<file path="config.mk">
export PLATFORM = asap7
export DESIGN_NAME = glb_store_dma_packer
export DESIGN_NICKNAME = d
export VERILOG_FILES = /design/src/rtl/glb_store_dma_packer_pkg.sv /design/src/rtl/glb_store_dma_packer_lane_merge.sv /design/src/rtl/glb_store_dma_packer.sv
export SDC_FILE = /design/constraint.sdc
export NUM_CORES = 1
export LEC_CHECK = 0
export ABC_AREA = 1
export BUFFER_PORTS_ARGS = -buffer_cell BUFx4_ASAP7_75t_R
export CORE_ASPECT_RATIO = 1.75
export CORE_MARGIN = 0.5
export CORE_UTILIZATION = 45
export CORNER = BC
export DETAILED_ROUTE_END_ITERATION = 8
export PLACE_DENSITY = 0.66
export REMOVE_ABC_BUFFERS = 1
export SYNTH_ARGS = -nofsm -noshare
export SYNTH_HDL_FRONTEND = slang
export SYNTH_SLANG_ARGS = --single-unit
</file>
<file path="constraint.sdc">
# times in ps, capacitances in fF
create_clock -name clk -period 400 [get_ports clk]
set_input_delay 20 -clock clk [delete_from_list [all_inputs] [get_ports clk]]
set_output_delay 20 -clock clk [all_outputs]
set_load 2 [all_outputs]
</file>
<file path="src/rtl/glb_store_dma_packer_pkg.sv">
// Shared GLB constants and types for the store-direction DMA packer.
package global_buffer_param;

  localparam int GLB_ADDR_WIDTH      = 19;
  localparam int BANK_DATA_WIDTH     = 64;
  localparam int CGRA_DATA_WIDTH     = 16;
  localparam int MAX_NUM_WORDS_WIDTH = 16;

  // Stream handshake modes for the store DMA.
  localparam logic [1:0] ST_DMA_VALID_MODE_VALID       = 2'd0;
  localparam logic [1:0] ST_DMA_VALID_MODE_READY_VALID = 2'd1;
  localparam logic [1:0] ST_DMA_VALID_MODE_STATIC      = 2'd2;

  // CGRA words packed into one bank word.
  localparam int ST_DMA_NUM_LANES = BANK_DATA_WIDTH / CGRA_DATA_WIDTH;

  typedef enum logic [1:0] {
    ST_IDLE,
    ST_RUN,
    ST_DRAIN,
    ST_DONE
  } st_dma_state_e;

endpackage

</file>
<file path="src/rtl/glb_store_dma_packer_lane_merge.sv">
// Combinational lane insert: drops one CGRA word into its lane of the
// packing register and ORs the matching byte strobes in.
module glb_st_lane_merge #(
  parameter int CGRA_DATA_WIDTH = global_buffer_param::CGRA_DATA_WIDTH,
  parameter int BANK_DATA_WIDTH = global_buffer_param::BANK_DATA_WIDTH,
  localparam int NUM_LANES      = BANK_DATA_WIDTH / CGRA_DATA_WIDTH,
  localparam int LANE_W         = $clog2(NUM_LANES),
  localparam int STRB_W         = BANK_DATA_WIDTH / 8,
  localparam int WORD_BYTES     = CGRA_DATA_WIDTH / 8
) (
  input  logic [BANK_DATA_WIDTH-1:0] pack_data,
  input  logic [STRB_W-1:0]          pack_strb,
  input  logic [CGRA_DATA_WIDTH-1:0] word,
  input  logic [LANE_W-1:0]          lane,
  output logic [BANK_DATA_WIDTH-1:0] merged_data,
  output logic [STRB_W-1:0]          merged_strb
);
  import global_buffer_param::*;

  // Overwrite the selected lane, keep every other lane as packed so far.
  always_comb begin
    merged_data = pack_data;
    merged_strb = pack_strb;
    for (int i = 0; i < NUM_LANES; i++) begin
      if (lane == LANE_W'(i)) begin
        merged_data[i*CGRA_DATA_WIDTH +: CGRA_DATA_WIDTH] = word;
        merged_strb[i*WORD_BYTES +: WORD_BYTES]           = {WORD_BYTES{1'b1}};
      end
    end
  end

endmodule

</file>
<file path="src/rtl/glb_store_dma_packer.sv">
// Store DMA for one GLB tile: packs the 16-bit CGRA store stream into
// 64-bit bank words with byte strobes and issues linear-address writes.
//
// state    | meaning
// ---------+-----------------------------------------------------------
// ST_IDLE  | waiting for a start pulse
// ST_RUN   | accepting stream words and packing them into bank words
// ST_DRAIN | all words accepted, waiting for the final write handshake
// ST_DONE  | one-cycle completion pulse, then back to idle
module glb_store_dma_packer #(
  parameter int GLB_ADDR_WIDTH      = global_buffer_param::GLB_ADDR_WIDTH,
  parameter int BANK_DATA_WIDTH     = global_buffer_param::BANK_DATA_WIDTH,
  parameter int CGRA_DATA_WIDTH     = global_buffer_param::CGRA_DATA_WIDTH,
  parameter int MAX_NUM_WORDS_WIDTH = global_buffer_param::MAX_NUM_WORDS_WIDTH
) (
  input  logic                           clk,
  input  logic                           rst_n,
  input  logic [GLB_ADDR_WIDTH-1:0]      cfg_st_dma_start_addr,
  input  logic [MAX_NUM_WORDS_WIDTH-1:0] cfg_st_dma_num_words,
  input  logic [1:0]                     cfg_st_dma_valid_mode,
  input  logic                           st_dma_start_pulse,
  input  logic [CGRA_DATA_WIDTH-1:0]     strm_data_in,
  input  logic                           strm_data_valid_in,
  output logic                           strm_data_ready_out,
  output logic                           wr_en,
  input  logic                           wr_ready,
  output logic [GLB_ADDR_WIDTH-1:0]      wr_addr,
  output logic [BANK_DATA_WIDTH-1:0]     wr_data,
  output logic [BANK_DATA_WIDTH/8-1:0]   wr_strb,
  output logic                           st_dma_done_pulse,
  output logic                           st_dma_err_overflow
);
  import global_buffer_param::*;

  localparam int NUM_LANES  = BANK_DATA_WIDTH / CGRA_DATA_WIDTH;
  localparam int LANE_W     = $clog2(NUM_LANES);
  localparam int STRB_W     = BANK_DATA_WIDTH / 8;
  localparam int WORD_OFS_W = $clog2(STRB_W);
  localparam int WORD_BYTES = CGRA_DATA_WIDTH / 8;

  st_dma_state_e                  state_q, state_d;
  logic [GLB_ADDR_WIDTH-1:0]      cur_addr_q;
  logic [MAX_NUM_WORDS_WIDTH-1:0] words_left_q;
  logic [1:0]                     mode_q;
  logic [BANK_DATA_WIDTH-1:0]     pack_data_q;
  logic [STRB_W-1:0]              pack_strb_q;
  logic                           wr_en_q;
  logic [GLB_ADDR_WIDTH-1:0]      wr_addr_q;
  logic [BANK_DATA_WIDTH-1:0]     wr_data_q;
  logic [STRB_W-1:0]              wr_strb_q;
  logic                           err_q;

  logic                           start_idle;
  logic                           offered;
  logic                           can_accept;
  logic                           accept;
  logic                           drop;
  logic                           is_last;
  logic                           emit;
  logic                           wr_fire;
  logic [LANE_W-1:0]              lane;
  logic [BANK_DATA_WIDTH-1:0]     merged_data;
  logic [STRB_W-1:0]              merged_strb;

  assign start_idle = (state_q == ST_IDLE) && st_dma_start_pulse;
  assign wr_fire    = wr_en_q && wr_ready;

  // STATIC mode treats the stream as always valid.
  assign offered    = (state_q == ST_RUN) &&
                      ((mode_q == ST_DMA_VALID_MODE_STATIC) || strm_data_valid_in);
  // The output register is free when empty or being handed off this cycle.
  assign can_accept = (state_q == ST_RUN) && !(wr_en_q && !wr_ready);
  assign accept     = offered && can_accept;
  // Only READY_VALID sources hold a refused word; elsewhere it is lost.
  assign drop       = offered && !can_accept && (mode_q != ST_DMA_VALID_MODE_READY_VALID);

  assign lane    = cur_addr_q[WORD_OFS_W-1 -: LANE_W];
  assign is_last = (words_left_q == MAX_NUM_WORDS_WIDTH'(1));
  assign emit    = accept && ((lane == {LANE_W{1'b1}}) || is_last);

  glb_st_lane_merge #(
    .CGRA_DATA_WIDTH (CGRA_DATA_WIDTH),
    .BANK_DATA_WIDTH (BANK_DATA_WIDTH)
  ) u_lane_merge (
    .pack_data   (pack_data_q),
    .pack_strb   (pack_strb_q),
    .word        (strm_data_in),
    .lane        (lane),
    .merged_data (merged_data),
    .merged_strb (merged_strb)
  );

  // State register.
  always_ff @(posedge clk or negedge rst_n) begin
    if (!rst_n) begin
      state_q <= ST_IDLE;
    end else begin
      state_q <= state_d;
    end
  end

  // Next-state logic; starts outside IDLE are ignored.
  always_comb begin
    state_d = state_q;
    case (state_q)
      ST_IDLE: begin
        if (st_dma_start_pulse) begin
          if (cfg_st_dma_num_words == '0) state_d = ST_DONE;
          else                            state_d = ST_RUN;
        end
      end
      ST_RUN: begin
        if (accept && is_last) state_d = ST_DRAIN;
      end
      ST_DRAIN: begin
        if (wr_fire) state_d = ST_DONE;
      end
      ST_DONE: begin
        state_d = ST_IDLE;
      end
      default: begin
        state_d = ST_IDLE;
      end
    endcase
  end

  // Transfer address and remaining-word down-counter.
  always_ff @(posedge clk or negedge rst_n) begin
    if (!rst_n) begin
      cur_addr_q   <= '0;
      words_left_q <= '0;
      mode_q       <= ST_DMA_VALID_MODE_VALID;
    end else if (start_idle) begin
      cur_addr_q   <= cfg_st_dma_start_addr & ~GLB_ADDR_WIDTH'(1);
      words_left_q <= cfg_st_dma_num_words;
      mode_q       <= cfg_st_dma_valid_mode;
    end else if (accept) begin
      cur_addr_q   <= cur_addr_q + GLB_ADDR_WIDTH'(WORD_BYTES);
      words_left_q <= words_left_q - MAX_NUM_WORDS_WIDTH'(1);
    end
  end

  // Packing register: accumulate lanes, empty on every emit.
  always_ff @(posedge clk or negedge rst_n) begin
    if (!rst_n) begin
      pack_data_q <= '0;
      pack_strb_q <= '0;
    end else if (start_idle || emit) begin
      pack_data_q <= '0;
      pack_strb_q <= '0;
    end else if (accept) begin
      pack_data_q <= merged_data;
      pack_strb_q <= merged_strb;
    end
  end

  // Write request register: load on emit, hold while stalled, drop after handshake.
  always_ff @(posedge clk or negedge rst_n) begin
    if (!rst_n) begin
      wr_en_q   <= 1'b0;
      wr_addr_q <= '0;
      wr_data_q <= '0;
      wr_strb_q <= '0;
    end else if (emit) begin
      wr_en_q   <= 1'b1;
      wr_addr_q <= {cur_addr_q[GLB_ADDR_WIDTH-1:WORD_OFS_W], {WORD_OFS_W{1'b0}}};
      wr_data_q <= merged_data;
      wr_strb_q <= merged_strb;
    end else if (wr_fire) begin
      wr_en_q   <= 1'b0;
    end
  end

  // Sticky overflow flag, cleared by each accepted start.
  always_ff @(posedge clk or negedge rst_n) begin
    if (!rst_n) begin
      err_q <= 1'b0;
    end else if (start_idle) begin
      err_q <= 1'b0;
    end else if (drop) begin
      err_q <= 1'b1;
    end
  end

  assign strm_data_ready_out = can_accept;
  assign wr_en               = wr_en_q;
  assign wr_addr             = wr_addr_q;
  assign wr_data             = wr_data_q;
  assign wr_strb             = wr_strb_q;
  assign st_dma_done_pulse   = (state_q == ST_DONE);
  assign st_dma_err_overflow = err_q;

endmodule

</file>
<file path="asap7_excerpts/config.mk">
# Excerpt of asap7/config.mk
# A value set with ?= is a default, which the design's own settings replace.
export DONT_USE_CELLS          = *x1p*_ASAP7* *xp*_ASAP7*
export DONT_USE_CELLS          += SDF* ICG*
export IO_PLACER_H             ?= M4
export IO_PLACER_V             ?= M5
export MIN_ROUTING_LAYER       ?= M2
export MIN_CLK_ROUTING_LAYER   ?= M4
export MAX_ROUTING_LAYER       ?= M7
</file>
<file path="asap7_excerpts/tech.lef">
# Excerpt of asap7/lef/asap7_tech_1x_201209.lef
LAYER M1
  TYPE ROUTING ;
  DIRECTION VERTICAL ;
  PITCH 0.036 ;
  WIDTH 0.018 ;
END M1
LAYER M2
  TYPE ROUTING ;
  DIRECTION HORIZONTAL ;
  WIDTH 0.018 ;
  PITCH 0.045 0.036 ;
END M2
LAYER M3
  TYPE ROUTING ;
  DIRECTION VERTICAL ;
  PITCH 0.036 ;
  WIDTH 0.018 ;
END M3
LAYER M4
  TYPE ROUTING ;
  DIRECTION HORIZONTAL ;
  PITCH 0.048 ;
  WIDTH 0.024 ;
END M4
LAYER M5
  TYPE ROUTING ;
  DIRECTION VERTICAL ;
  PITCH 0.048 ;
  WIDTH 0.024 ;
END M5
LAYER M6
  TYPE ROUTING ;
  DIRECTION HORIZONTAL ;
  PITCH 0.064 ;
  WIDTH 0.032 ;
END M6
LAYER M7
  TYPE ROUTING ;
  DIRECTION VERTICAL ;
  PITCH 0.064 ;
  WIDTH 0.032 ;
  TYPE ROUTING ;
  DIRECTION VERTICAL ;
END M7
# Excerpt of asap7/lef/asap7sc7p5t_28_R_1x_220121a.lef
SITE asap7sc7p5t
  CLASS CORE ;
  SIZE 0.054 BY 0.270 ;
END asap7sc7p5t
</file>
<file path="asap7_excerpts/setRC.tcl">
# Excerpt of asap7/setRC.tcl
# Resistance in kohm and capacitance in fF, per um of wire. Final timing uses extracted values instead.
set_layer_rc -layer M2 -resistance 4.62311E-02 -capacitance 1.84542E-01
set_layer_rc -layer M3 -resistance 3.63251E-02 -capacitance 1.53955E-01
set_layer_rc -layer M4 -resistance 2.03083E-02 -capacitance 1.89434E-01
set_layer_rc -layer M5 -resistance 1.93005E-02 -capacitance 1.71593E-01
set_layer_rc -layer M6 -resistance 1.18619E-02 -capacitance 1.76146E-01
set_layer_rc -layer M7 -resistance 1.25311E-02 -capacitance 1.47030E-01
set_wire_rc -signal -resistance 3.23151E-02 -capacitance 1.73323E-01
set_wire_rc -clock -resistance 5.13971E-02 -capacitance 1.44549E-01
</file>
<file path="asap7_excerpts/cells.lib">
/* Parts of the Liberty data used for synthesis and timing (excerpt, values as in the source).
   Cells: for some kinds of gate, the type with the most total area after synthesis of run 1. Some
   cells of the worst setup path after synthesis of run 1 are included. Some of that path's arcs
   have their delay table, with only the index points near the path's slews and loads. All files
   have the units and conditions of the first. Other cells, attributes and tables are omitted. */
/* asap7/lib/NLDM/asap7sc7p5t_INVBUF_RVT_FF_nldm_220122.lib.gz */
library (asap7sc7p5t_INVBUF_RVT_FF_nldm_211120) {
  delay_model : table_lookup;
  capacitive_load_unit (1,ff);
  leakage_power_unit : "1pW";
  time_unit : "1ps";
  voltage_unit : "1V";
  input_threshold_pct_fall : 50;
  input_threshold_pct_rise : 50;
  nom_temperature : 0;
  nom_voltage : 0.77;
  output_threshold_pct_fall : 50;
  output_threshold_pct_rise : 50;
  slew_lower_threshold_pct_fall : 10;
  slew_lower_threshold_pct_rise : 10;
  slew_upper_threshold_pct_fall : 90;
  slew_upper_threshold_pct_rise : 90;
  operating_conditions (PVT_0P77V_0C) {
    process : 1;
    temperature : 0;
    voltage : 0.77;
  }
  lu_table_template (delay_template_7x7_x1) {
    variable_1 : input_net_transition;
    variable_2 : total_output_net_capacitance;
  }
  cell (BUFx3_ASAP7_75t_R) {
    area : 0.08748;
    pin (Y) {
      direction : output;
      function : "A";
      timing () {
        related_pin : "A";
        timing_sense : positive_unate;
        timing_type : combinational;
        cell_fall (delay_template_7x7_x1) {
          index_1 ("10, 20");
          index_2 ("5.76, 11.52");
          values ( \
            "18.1104, 22.91", \
            "21.196, 26.0084" \
          );
        }
      }
    }
    pin (A) {
      direction : input;
      capacitance : 0.693513;
    }
  }
  cell (INVx4_ASAP7_75t_R) {
    area : 0.08748;
    pin (Y) {
      direction : output;
      function : "!A";
      timing () {
        related_pin : "A";
        timing_sense : negative_unate;
        timing_type : combinational;
        cell_fall (delay_template_7x7_x1) {
          index_1 ("20, 40, 80");
          index_2 ("2.88, 5.76, 11.52");
          values ( \
            "7.1301, 9.94438, 14.2799", \
            "8.92144, 12.7233, 18.5092", \
            "11.0377, 16.0549, 23.7121" \
          );
        }
      }
    }
    pin (A) {
      direction : input;
      capacitance : 2.5933;
    }
  }
}
/* asap7/lib/NLDM/asap7sc7p5t_OA_RVT_FF_nldm_211120.lib.gz */
library (asap7sc7p5t_OA_RVT_FF_nldm_211120) {
  lu_table_template (delay_template_7x7_x1) {
    variable_1 : input_net_transition;
    variable_2 : total_output_net_capacitance;
  }
  cell (OAI21x1_ASAP7_75t_R) {
    area : 0.11664;
    leakage_power () {
      value : 91.5746;
    }
    pin (Y) {
      direction : output;
      function : "(!A1 * !A2) + (!B)";
      timing () {
        related_pin : "A2";
        timing_sense : negative_unate;
        timing_type : combinational;
        cell_rise (delay_template_7x7_x1) {
          index_1 ("20, 40");
          index_2 ("0.72, 1.44, 2.88");
          values ( \
            "10.6223, 12.7978, 16.8088", \
            "13.2696, 15.9262, 20.5735" \
          );
        }
      }
    }
    pin (A1) {
      direction : input;
      capacitance : 1.23921;
    }
    pin (A2) {
      direction : input;
      capacitance : 1.07892;
    }
    pin (B) {
      direction : input;
      capacitance : 1.37889;
    }
  }
}
/* asap7/lib/NLDM/asap7sc7p5t_SIMPLE_RVT_FF_nldm_211120.lib.gz */
library (asap7sc7p5t_SIMPLE_RVT_FF_nldm_250407) {
  lu_table_template (delay_template_7x7) {
    variable_1 : input_net_transition;
    variable_2 : total_output_net_capacitance;
  }
  cell (NAND2x1_ASAP7_75t_R) {
    area : 0.08748;
    cell_leakage_power : 73.0228;
    leakage_power () {
      value : 73.0228;
    }
    pin (Y) {
      direction : output;
      function : "(!A) + (!B)";
    }
    pin (A) {
      direction : input;
      capacitance : 1.07898;
    }
    pin (B) {
      direction : input;
      capacitance : 1.08055;
    }
  }
  cell (NAND2x2_ASAP7_75t_R) {
    area : 0.1458;
    pin (Y) {
      direction : output;
      function : "(!A) + (!B)";
      timing () {
        related_pin : "B";
        timing_sense : negative_unate;
        timing_type : combinational;
        cell_rise (delay_template_7x7) {
          index_1 ("10, 20, 40");
          index_2 ("5.76, 11.52");
          values ( \
            "14.0515, 21.8378", \
            "17.418, 25.23", \
            "22.9483, 32.1045" \
          );
        }
      }
    }
    pin (A) {
      direction : input;
      capacitance : 2.09909;
    }
    pin (B) {
      direction : input;
      capacitance : 2.22176;
    }
  }
  cell (NOR2x2_ASAP7_75t_R) {
    area : 0.1458;
    pin (Y) {
      direction : output;
      function : "(!A * !B)";
      timing () {
        related_pin : "B";
        timing_sense : negative_unate;
        timing_type : combinational;
        cell_fall (delay_template_7x7) {
          index_1 ("10, 20, 40");
          index_2 ("2.88, 5.76");
          values ( \
            "9.18673, 12.7118", \
            "11.553, 15.7468", \
            "14.6501, 20.1329" \
          );
        }
      }
    }
    pin (A) {
      direction : input;
      capacitance : 2.10831;
    }
    pin (B) {
      direction : input;
      capacitance : 2.22658;
    }
  }
}
/* asap7/lib/NLDM/asap7sc7p5t_SEQ_RVT_FF_nldm_220123.lib */
library (asap7sc7p5t_SEQ_RVT_FF_nldm_220123) {
  cell (DFFASRHQNx1_ASAP7_75t_R) {
    area : 0.37908;
    leakage_power () {
      value : 190.671;
    }
    pin (QN) {
      direction : output;
      function : "IQN";
    }
    pin (CLK) {
      direction : input;
      capacitance : 0.503152;
    }
    pin (D) {
      direction : input;
      capacitance : 0.623429;
    }
    pin (RESETN) {
      direction : input;
      capacitance : 0.802909;
    }
    pin (SETN) {
      direction : input;
      capacitance : 1.16446;
    }
    ff (IQN,IQNN) {
      clear : "!SETN";
      clocked_on : "CLK";
      next_state : "!D";
      preset : "!RESETN";
    }
  }
}
</file>
Word level (Yosys, flattened, before mapping)

Index checks and enable logic that the tools add are counted.

Order comparisons: 0
Bitwise operators: 0
Shift-type cells: 0
Equal/unequal tests: 12
$mul: 0
Div/mod/pow operators: 0
Add/subtract/negate cells: 2
Mux-type cells: 25
Reduce and logical (&&, ||, !) cells: 24

Operator list:

| cell                                                                    | number |
|---|---|
| 64-bit 2-to-1 mux                                                       | 2 |
| 16-bit 2-to-1 mux                                                       | 6 |
| 19-bit 2-to-1 mux                                                       | 2 |
| 19-bit by 2-bit adder with 19-bit output, second input constant         | 1 |
| 16-bit by 1-bit equality test with 1-bit output, second input constant  | 1 |
| 16-bit zero test                                                        | 1 |
| 2-bit 2-to-1 mux                                                        | 8 |
| 8-bit 2-to-1 mux                                                        | 2 |
| 16-bit by 1-bit subtractor with 16-bit output, second input constant    | 1 |
| 2-bit equality test, second input constant                              | 5 |
| 1-bit logical AND                                                       | 10 |
| 2-bit one-hot mux with 4 select lines                                   | 1 |
| 2-bit nonzero test                                                      | 4 |
| 2-bit by 1-bit equality test with 1-bit output, second input constant   | 2 |
| 2-bit zero test                                                         | 2 |
| 1-bit 2-to-1 mux                                                        | 4 |
| 2-bit by 1-bit inequality test with 1-bit output, second input constant | 2 |
| 2-bit inequality test, second input constant                            | 2 |
| 1-bit zero test                                                         | 3 |
| 1-bit logical OR                                                        | 3 |
| 3-bit AND reduction                                                     | 1 |

Bits in latches: 0
Bits of input ports: 58
RAM bits: 0
Memory bits (read-only): 0
Register bits: 201
Memories kept: 0
Logic and storage cells: 74
Output and inout port bits: 95

Depth between registers and ports, before layout

Gate-level depths: netlist of run 1.

Depth in word-level cells: 9
Mapped depth: 11
Depth with buffers taken out: 9

Cells and area by module

A second synthesis of run 1 with hierarchy kept.

Cell total of the unflattened synthesis: 1316
Area total of the unflattened synthesis: 175.922 um2

By module, submodules not included:

| module               | sequential area each (um2) | cells each | times used | area an instance (um2) |
|---|---|---|---|---|
| glb_store_dma_packer | 75.816                     | 1085       | 1          | 148.672 |
| glb_st_lane_merge    | 0.000                      | 231        | 1          | 27.250 |

Least setup slack after synthesis of run 1

Ideal clock, no wire load.

Path kind: register to register
From: register state_q[1]
To: register wr_data_q[23], in the netlist wr_data[23]
Arrival: 224.6 ps
Path slack: 160.1 ps
Required time: 384.7 ps
Setup time: 15.3 ps
Period minus slack after synthesis: 239.9 ps
Path buffers: 2
Stages on the path, launching flop included: 10
Cell sequence: DFFASRHQNx1 -> NAND2x2 -> NOR2x2 -> NAND2x2 -> INVx4 -> NAND2x2 -> NAND2x2 -> BUFx3 -> BUFx3 -> OAI21x1

Longest elaborated chain between the ends: 4
Elaborated cells between the ends (all ways): 5
Those cells by class: eq/ne (1); reduce/logical (4)

RTL lines:

| what                                           | line                        | RTL |
|---|---|---|
| from (decl)                                    | glb_store_dma_packer.sv:41  | `st_dma_state_e state_q, state_d;` |
| from (signal assigned)                         | glb_store_dma_packer.sv:98  | `state_q <= state_d;` |
| 2-bit by 1-bit equality test with 1-bit output | glb_store_dma_packer.sv:72  | `assign can_accept = (state_q == ST_RUN) && !(wr_en_q && !wr_ready);` |
| 1-bit logical AND                              | glb_store_dma_packer.sv:72  |  |
| named net strm_data_ready_out                  | glb_store_dma_packer.sv:24  | `output logic strm_data_ready_out,` |
| 1-bit logical AND                              | glb_store_dma_packer.sv:73  | `assign accept = offered && can_accept;` |
| 1-bit logical AND                              | glb_store_dma_packer.sv:79  | `assign emit = accept && ((lane == {LANE_W{1'b1}}) \|\| is_last);` |
| to (signal assigned)                           | glb_store_dma_packer.sv:167 | `wr_data_q <= merged_data;` |
| to (decl)                                      | glb_store_dma_packer.sv:49  | `logic [BANK_DATA_WIDTH-1:0] wr_data_q;` |

The timed path passes the listed nets, and every way through them passes these cells.
A chain may end at the register's enable or synchronous reset.

Worst setup path after layout of run 1

From: register state_q[1]
To: register wr_addr_q[13], in the netlist wr_addr[13]

Longest elaborated chain between the ends: 4
Elaborated cells between the ends (all ways): 5
Those cells by class: eq/ne (1); reduce/logical (4)

RTL lines:

| what                                               | line                                                   | RTL |
|---|---|---|
| 2-bit by 1-bit equality test with 1-bit output (*) | glb_store_dma_packer.sv:69, glb_store_dma_packer.sv:72 |  |
| 1-bit logical AND (on tied branches)               | glb_store_dma_packer.sv:69, glb_store_dma_packer.sv:72 |  |
| 1-bit logical AND (*)                              | glb_store_dma_packer.sv:73                             |  |
| 1-bit logical AND (*)                              | glb_store_dma_packer.sv:79                             |  |
| to (signal assigned)                               | glb_store_dma_packer.sv:166                            | `wr_addr_q <= {cur_addr_q[GLB_ADDR_WIDTH-1:WORD_OFS_W], {WORD_OFS_W{1'b0}}};` |
| to (decl)                                          | glb_store_dma_packer.sv:48                             | `logic [GLB_ADDR_WIDTH-1:0] wr_addr_q;` |

Every way passes the cells marked *; elsewhere a longest branch is shown, timed or not.

Cells and area after synthesis of run 1, for the excerpt's cell types

Instances and area:

| cell type        | number | area (um2) |
|---|---|---|
| DFFASRHQNx1      | 200    | 75.816 |
| NAND2x1          | 197    | 17.234 |
| OAI21x1          | 111    | 12.947 |
| BUFx3            | 14     | 1.225 |
| NAND2x2          | 5      | 0.729 |
| NOR2x2           | 2      | 0.292 |
| INVx4            | 1      | 0.087 |
| other types (24) | 590    | 51.905 |
| all cells        | 1120   | 160.234 |

Slew, load and delay along the worst setup path after synthesis of run 1

Ideal clock, no wire load.

Path kind: register to register
Launch clock arrival: 0.0 ps

Arcs:

| cell type   | arc       | transitions  | input transition (ps) | fanout | output load (fF) | cell delay (ps) |
|---|---|---|---|---|---|---|
| DFFASRHQNx1 | CLK to QN | rise to fall | 0.0                   | 6      | 5.85             | 55.1 |
| NAND2x2     | A to Y    | fall to rise | 40.9                  | 2      | 2.91             | 19.7 |
| NOR2x2      | B to Y    | rise to fall | 21.7                  | 4      | 5.20             | 15.3 |
| NAND2x2     | A to Y    | fall to rise | 20.5                  | 10     | 12.17            | 27.5 |
| INVx4       | A to Y    | rise to fall | 42.7                  | 10     | 10.98            | 18.3 |
| NAND2x2     | B to Y    | fall to rise | 23.1                  | 9      | 7.17             | 20.2 |
| NAND2x2     | A to Y    | rise to fall | 35.3                  | 4      | 3.18             | 11.3 |
| BUFx3       | A to Y    | fall to fall | 14.1                  | 10     | 8.86             | 22.0 |
| BUFx3       | A to Y    | fall to fall | 17.8                  | 10     | 10.79            | 24.7 |
| OAI21x1     | A2 to Y   | fall to rise | 20.9                  | 1      | 0.62             | 10.4 |

Arrival: 224.6 ps
Required time: 384.7 ps
Path slack: 160.1 ps

==> results of run 1 <==
how the worst max path moves through the flow:
stage                  endpoint  slack [ps]  cells after the start
5_1_grt             wr_addr[13]          71                      9
3_3_place_gp        wr_data[28]         103                      9
2_1_floorplan  words_left_q[14]        -604                      6
6_report            wr_addr[13]          84                      9
3_5_place_dp        wr_data[28]         100                      9
4_1_cts           cur_addr_q[9]          92                      8
registers in the layout, summed over array words and instances (netlist names):
register,count
cur_addr_q,18
mode_q,2
pack_data_q,64
pack_strb_q,8
st_dma_err_overflow,1
state_q,2
words_left_q,16
wr_addr,16
wr_data,64
wr_en,1
wr_strb,8
per-layer routing:
metal  routed length, um  GRT usage  vias to the layer above
M1                     -          -                     4240
M2                  1130      0.223                     6220
M3                  1660      0.212                      464
M4                   204     0.0190                       72
M5                    70     0.0259                        0
M6                     0          0                        0
M7                     0          0                        -
through the flow:
| step | util | hold WS [ps] |
|---|---|---|
| floorplan | - | 3.10 |
| global placement | 0.529 | 37.9 |
| CTS | 0.568 | 0.179 |
| detailed placement | 0.529 | 38.2 |
| global route | 0.569 | 0.173 |
| finish | 0.569 | 3.10 |
placed cells by master, fill, tap and decap left out:
cell          count
AOI21x1          24
BUFx2            93
CKINVDCx6p67      1
NOR3x1            6
BUFx12            2
OA21x2           12
AOI221x1          1
TIELOx1           3
NOR2x1          117
INVx1           142
BUFx4           148
BUFx8             4
OR3x1             3
INVx2             1
OAI22x1          70
TIEHIx1         200
NAND2x1         195
AO21x1           93
BUFx6f           11
BUFx3            13
AND2x2           11
INVx3             1
DFFASRHQNx1     200
AOI211x1          1
AOI22x1           5
OR4x1             6
BUFx16f          16
NAND2x2           7
AO32x1            1
NAND3x1           9
INVx4             4
OAI21x1         111
NOR2x2            2
INVx5             5
OR2x2             7
OA211x2           3
AO22x1            4
AND3x1           16
cells by family (layout without fill, tap and decap cells):
kind of cell / count (synthesis) / count (layout) / synth area share
AND/OR/NAND/NOR: 379 / 379 / 0.217
AO/OA/AOI/OAI: 325 / 325 / 0.233
buffers and inverters: 214 / 441 / 0.0760
other: 2 / 203 / 0.000546
flip-flops: 200 / 200 / 0.473
cell type report:
type | instances | area [um^2] | area share
repair buffers | 265 | 24.6 | 0.123
clock inverters | 10 | 1.20 | 0.00595
tie cells | 203 | 8.88 | 0.0442
well taps | 184 | 5.37 | 0.0267
inverters | 144 | 6.36 | 0.0317
multi-input cells | 704 | 72.3 | 0.360
clock buffers | 22 | 6.30 | 0.0314
flip-flops and latches | 200 | 75.8 | 0.378
cell usage after synthesis, types with 4 or more instances:
cell,n
OAI22x1,70
AO21x1,93
NAND2x1,197
BUFx3,14
AOI21x1,24
OA21x2,12
AOI22x1,5
AND2x2,11
DFFASRHQNx1,200
NOR2x1,117
BUFx6f,7
OAI21x1,111
NAND3x1,9
OR2x2,7
INVx1,142
NOR3x1,6
BUFx2,49
NAND2x2,5
AND3x1,16
AO22x1,4
OR4x1,6
power by group through the flow:
stage / clock network [mW] / registers, mW / logic, mW
floorplan: 0 / 1.49 / 1.61
global placement: 0 / 1.48 / 2.07
detailed placement: 0 / 1.48 / 2.08
CTS: 0.801 / 1.47 / 2.12
global route: 0.823 / 1.49 / 2.21
finish: 0.788 / 1.46 / 2.11
critical path: stages (launching register included):
cell	delay (ps)
DFFASRHQNx1	60
NAND2x2	21
NOR2x2	14
NAND2x2	30
NOR2x2	19
NAND2x2	31
NAND2x2	32
BUFx6f	31
NAND2x1	25
OAI21x1	11
==> flow_summary.toml, run 1 <==
[critical_path]
endpoint_kind = "register"
r2r_start = "state_q[1]"
ff2ff_path_depth = 9
cp.arrival_ps = 370
worstSetupStartpoint = "state_q[1]"
crit_path_start_kind = "register"
cp_data_required_time_ps = 454
r2r_end = "wr_addr[13]"
path_max_fanout = 37
path_class = "reg -> reg"
r2r_slack_ps = 84

[yosys]
syn_inst = 1120
synthesis.area_um2 = 160
ys_seq_area_frac = 0.473
syn_area_per_cell_um2 = 0.143
async_reset_ff_frac = 1.00
netlist_top_cells_area = "DFFASRHQNx1 (47%), NAND2x1 (11%), OAI21x1 (8.1%)"
yosysWarnings = 1
synthDistinctLibCells = 31
ys_seq_elements = 200
ys.flop_type = "DFFASRHQNx1"
synth_largest_area_cell = "DFFASRHQNx1"
synth_top_area_share = 0.473

[clock_network]
cts_buffers = 17
ctsResizeCount = 0
cts.sinks = 200
htreeDepth = 4
cts_buffer_depth = 2
clk_latency_ps = 63
cts_tree = "done"
holdBufCountCts = 89
post-cts-setup-buffer-count = 0
cts-root-buf = "BUFx8"
clk_pin_slew_worst_paths_ps = 12

[power_and_ir_drop]
total_power_mw = 4.36
p_sw_mw = 1.83
peakVddDrop_mv = 5.43
power_density_nw_per_um2 = 21700
seqPwrFrac = 0.336
p_comb_frac = 0.483
clock_power_share = 0.181
p_leak_nw = 94.8
switching_share = 0.419
p_int_mw = 2.53

[floorplan]
start_util = 0.454
die_area_um2 = 396
ios = 153
rows = 92
die_w_um = 15.3
core_area_um2 = 353
die_y_um = 26.0

[placement]
dp_hpwl_um = 2180
dpl_worst_slack_ps = 100
dp_cells = 1607
globalplace.congestion = 0.539
io_buffers = 148
placed_area_um2 = 187

[sta]
setup-violations-final = 0
fin_skew_ps = 5.92
max_slew.worst_pin.slew_ps = 167
fin_ws_ps = 84.0
slew_viol_final = 0
setup_tns_ps = 0
rsz0062_at_grt = "false"
clock.fmax_mhz = 3160
timing.final.crit_period_ps = 316
hold_viol = 0
timing.final.crit_share = 0.790
timing.slew.headroom = 0.478

[routing]
drt-pass1-iter-count = 3
num_vias = 11000
detail-route-antenna-nets = 0
first_iter_violations = 163
routed_wl_um = 3070
drcViolationCount = 0
wl_per_cell_um = 1.77
via_per_inst = 6.35

[global_route]
grt_use_total = 0.0984
grt_pass1_vias = 10200
grt_max_degree = 61
grt_pass1_wl_um = 5030
overflow = 0

[cells_and_area]
drive_gt1_frac = 0.220
final_cells = 1732
fin_area_um2 = 201
fin_nets = 1593
diodes = 0
syn_to_final_growth_pct = 25.3
fillers = 1888

[min_path]
min_to = "words_left_q[13]"
holdCritStartpoint = "cfg_st_dma_num_words[13]"
hp-class = "in -> reg"
hold_path_depth = 6

[run]
drv_cap = 0

[status]
run_status = "finished clean"
Note: power is estimated with default switching activity, not from simulation.
==> run 2, diff against run 1 <==
- clock period: 400 -> 320 ps (I/O delays scaled with it)
==> run 2 against run 1 <==
The flow now finishes with violations (negative hold slack). Critical path depth is 2 lower. Worst setup slack got worse by 81 ps. Die area did not move. Maximum frequency shrank 0.45%. First-iteration DRC count rose by 4.3%. Register-to-register slack worse by 81 ps. Cell count grew 1.2%. Largest cell class unchanged.
==> flow_summary.toml, run 2 (synthesized netlist as in run 1, its figures left out) <==
[critical_path]
cp_data_required_time_ps = 369
path_buf_inv = 1
cp.arrival_ps = 366
critical_path.top_delay_family = "simple AND/OR/NAND/NOR gates"
endpoint_kind = "register"
cpMostUsedCell = "NAND2x2"
crit_chain = "NAND2x2 > NOR2x2 > NAND2x2 > NAND2x2 > BUFx24 > NAND2x1 > OAI22x1"
worstSetupStartpoint = "state_q[1]"
r2r_slack_ps = 3
path_max_fanout = 106
worstSetupEndpoint = "pack_data_q[22]"
slowest_delay_ps = 61
crit_path_start_kind = "register"
cp.depth = 7
ff2ff_path_depth = 7
r2r_start = "state_q[1]"
crit_slowest_cell = "DFFASRHQNx1"
path_class = "reg -> reg"
r2r_end = "pack_data_q[22]"

[clock_network]
cts.sinks = 200
ctsResizeCount = 0
clk_pin_slew_worst_paths_ps = 13
cts_buffer_depth = 2
htreeDepth = 4
cts_buffers = 17
clk_latency_ps = 66
cts_tree = "done"
cts-root-buf = "BUFx8"

[global_route]
grtUsagem2 = 0.225
grt_pass1_wl_um = 5180
busiest_layer = "M2"
grt_max_degree = 107
global_route.usage.m3 = 0.223
grt_use_total = 0.101
overflow = 0
m4_usage = 0.0199
grt_pass1_vias = 10500

[cells_and_area]
syn_to_final_growth_pct = 26.2
fin_nets = 1613
multi_input_area_um2 = 72.3
mostFrequentLayoutCells = "DFFASRHQNx1 (200), TIEHIx1 (200), NAND2x1 (195)"
diodes = 0
drive_gt1_frac = 0.230
final_cells = 1752
register_area_um2 = 75.8
fillers = 1943

[sta]
clock.fmax_mhz = 3150
fin_ws_ps = 2.58
timing.final.crit_period_ps = 317
hold_viol = 1
fin_skew_ps = 9.09
rsz0062_at_grt = "false"
max_slew.worst_pin.slew_ps = 226
slew_viol_final = 0
timing.final.crit_share = 0.992
setup-violations-final = 0
timing.slew.headroom = 0.295
hold_ws_ps = -0.370

[status]
violations = "negative hold slack"
run_status = "complete, but fails checks"

[power_and_ir_drop]
power_density_nw_per_um2 = 27000
peakVddDrop_mv = 11.8
total_power_mw = 5.45
p_leak_nw = 95.9

[floorplan]
ios = 153
start_util = 0.454
die_area_um2 = 396
die_w_um = 15.3
die_y_um = 26.0
core_area_um2 = 353
rows = 92

[routing]
detail-route-antenna-nets = 0
via_per_inst = 6.34
drcViolationCount = 0
drt-pass1-iter-count = 3
wl_per_cell_um = 1.79
first_iter_violations = 170
routed_wl_um = 3140
num_vias = 11100

[run]
drv_cap = 0

[placement]
dpl_worst_slack_ps = 33.8
io_buffers = 148
dp_hpwl_um = 2200
dp_cells = 1611
globalplace.congestion = 0.535

[min_path]
hp-class = "in -> reg"
## run 2: cell types whose count changed in the layout (fill, tap and decap cells not counted)
cell	previous run	this run
BUFx3	13	16
BUFx12	2	0
BUFx8	4	3
INVx3	1	4
BUFx2	93	110
CKINVDCx5p33	0	1
BUFx24	0	1
INVx4	4	2
CKINVDCx6p67	1	0
INVx5	5	6
## run 2: worst register-to-register path: cells and delay by family (launching register included)
family | cells | stage delay (ps)
compound gates | 1 | 14
flops | 1 | 61
simple gates | 5 | 202
buf+inv | 1 | 28
## run 2: cell type report
| type | instances | share of cell area |
|---|---|---|
| Clock buffer | 20 | 0.0283 |
| Clock inverter | 12 | 0.00649 |
| Inverter | 144 | 0.0314 |
| Multi-Input combinational cell | 704 | 0.357 |
| Sequential cell | 200 | 0.375 |
| Tap cell | 184 | 0.0265 |
| Tie cell | 203 | 0.0439 |
| Timing Repair Buffer | 285 | 0.131 |
## run 2: what timing repair did
action | in CTS | in global routing
setup buffers | 0 | 0
hold buffers | 109 | 0
hold endpoints to repair | 231 | 0
endpoints found under the setup margin | 0 | 0
## run 2: worst min path at each step
stage	depth (start not counted)	startpoint	slack (ps)	to
floorplan	0	rst_n	-0.9	cur_addr_q[10]
global placement	3	cfg_st_dma_start_addr[6]	35	cur_addr_q[6]
detailed placement	3	cfg_st_dma_start_addr[6]	36	cur_addr_q[6]
CTS	5	cfg_st_dma_num_words[10]	0.2	words_left_q[10]
global route	5	strm_data_in[14]	1	pack_data_q[30]
finish	5	strm_data_in[12]	-0.4	pack_data_q[28]
## run 2: where the power goes
| group | internal [mW] | switching (mW) | leakage [nW] | total, mW |
|---|---|---|---|---|
| Combinational | 1.15 | 1.53 | 66.7 | 2.68 |
| Sequential | 1.47 | 0.366 | 22.7 | 1.83 |
| Clock | 0.538 | 0.404 | 6.56 | 0.942 |
## run 2: metal layers
layer	part of all wire	routed length, um	up-vias
M2	0.36	1130	6298
M5	0.020	64	0
M6	0	0	0
M3	0.55	1730	465
M4	0.069	216	68
M1	-	-	4280
M7	0	0	-
## run 2: per-stage QoR
| stage | instance area (um^2) | TNS, ps | util |
|---|---|---|---|
| final | 202 | 0 | 0.573 |
| after global placement | 187 | 0 | 0.531 |
| after CTS | 202 | 0 | 0.573 |
| after detailed placement | 187 | 0 | 0.531 |
| after floorplan | 163 | -65760 | - |
| after global routing | 202 | 0 | 0.573 |
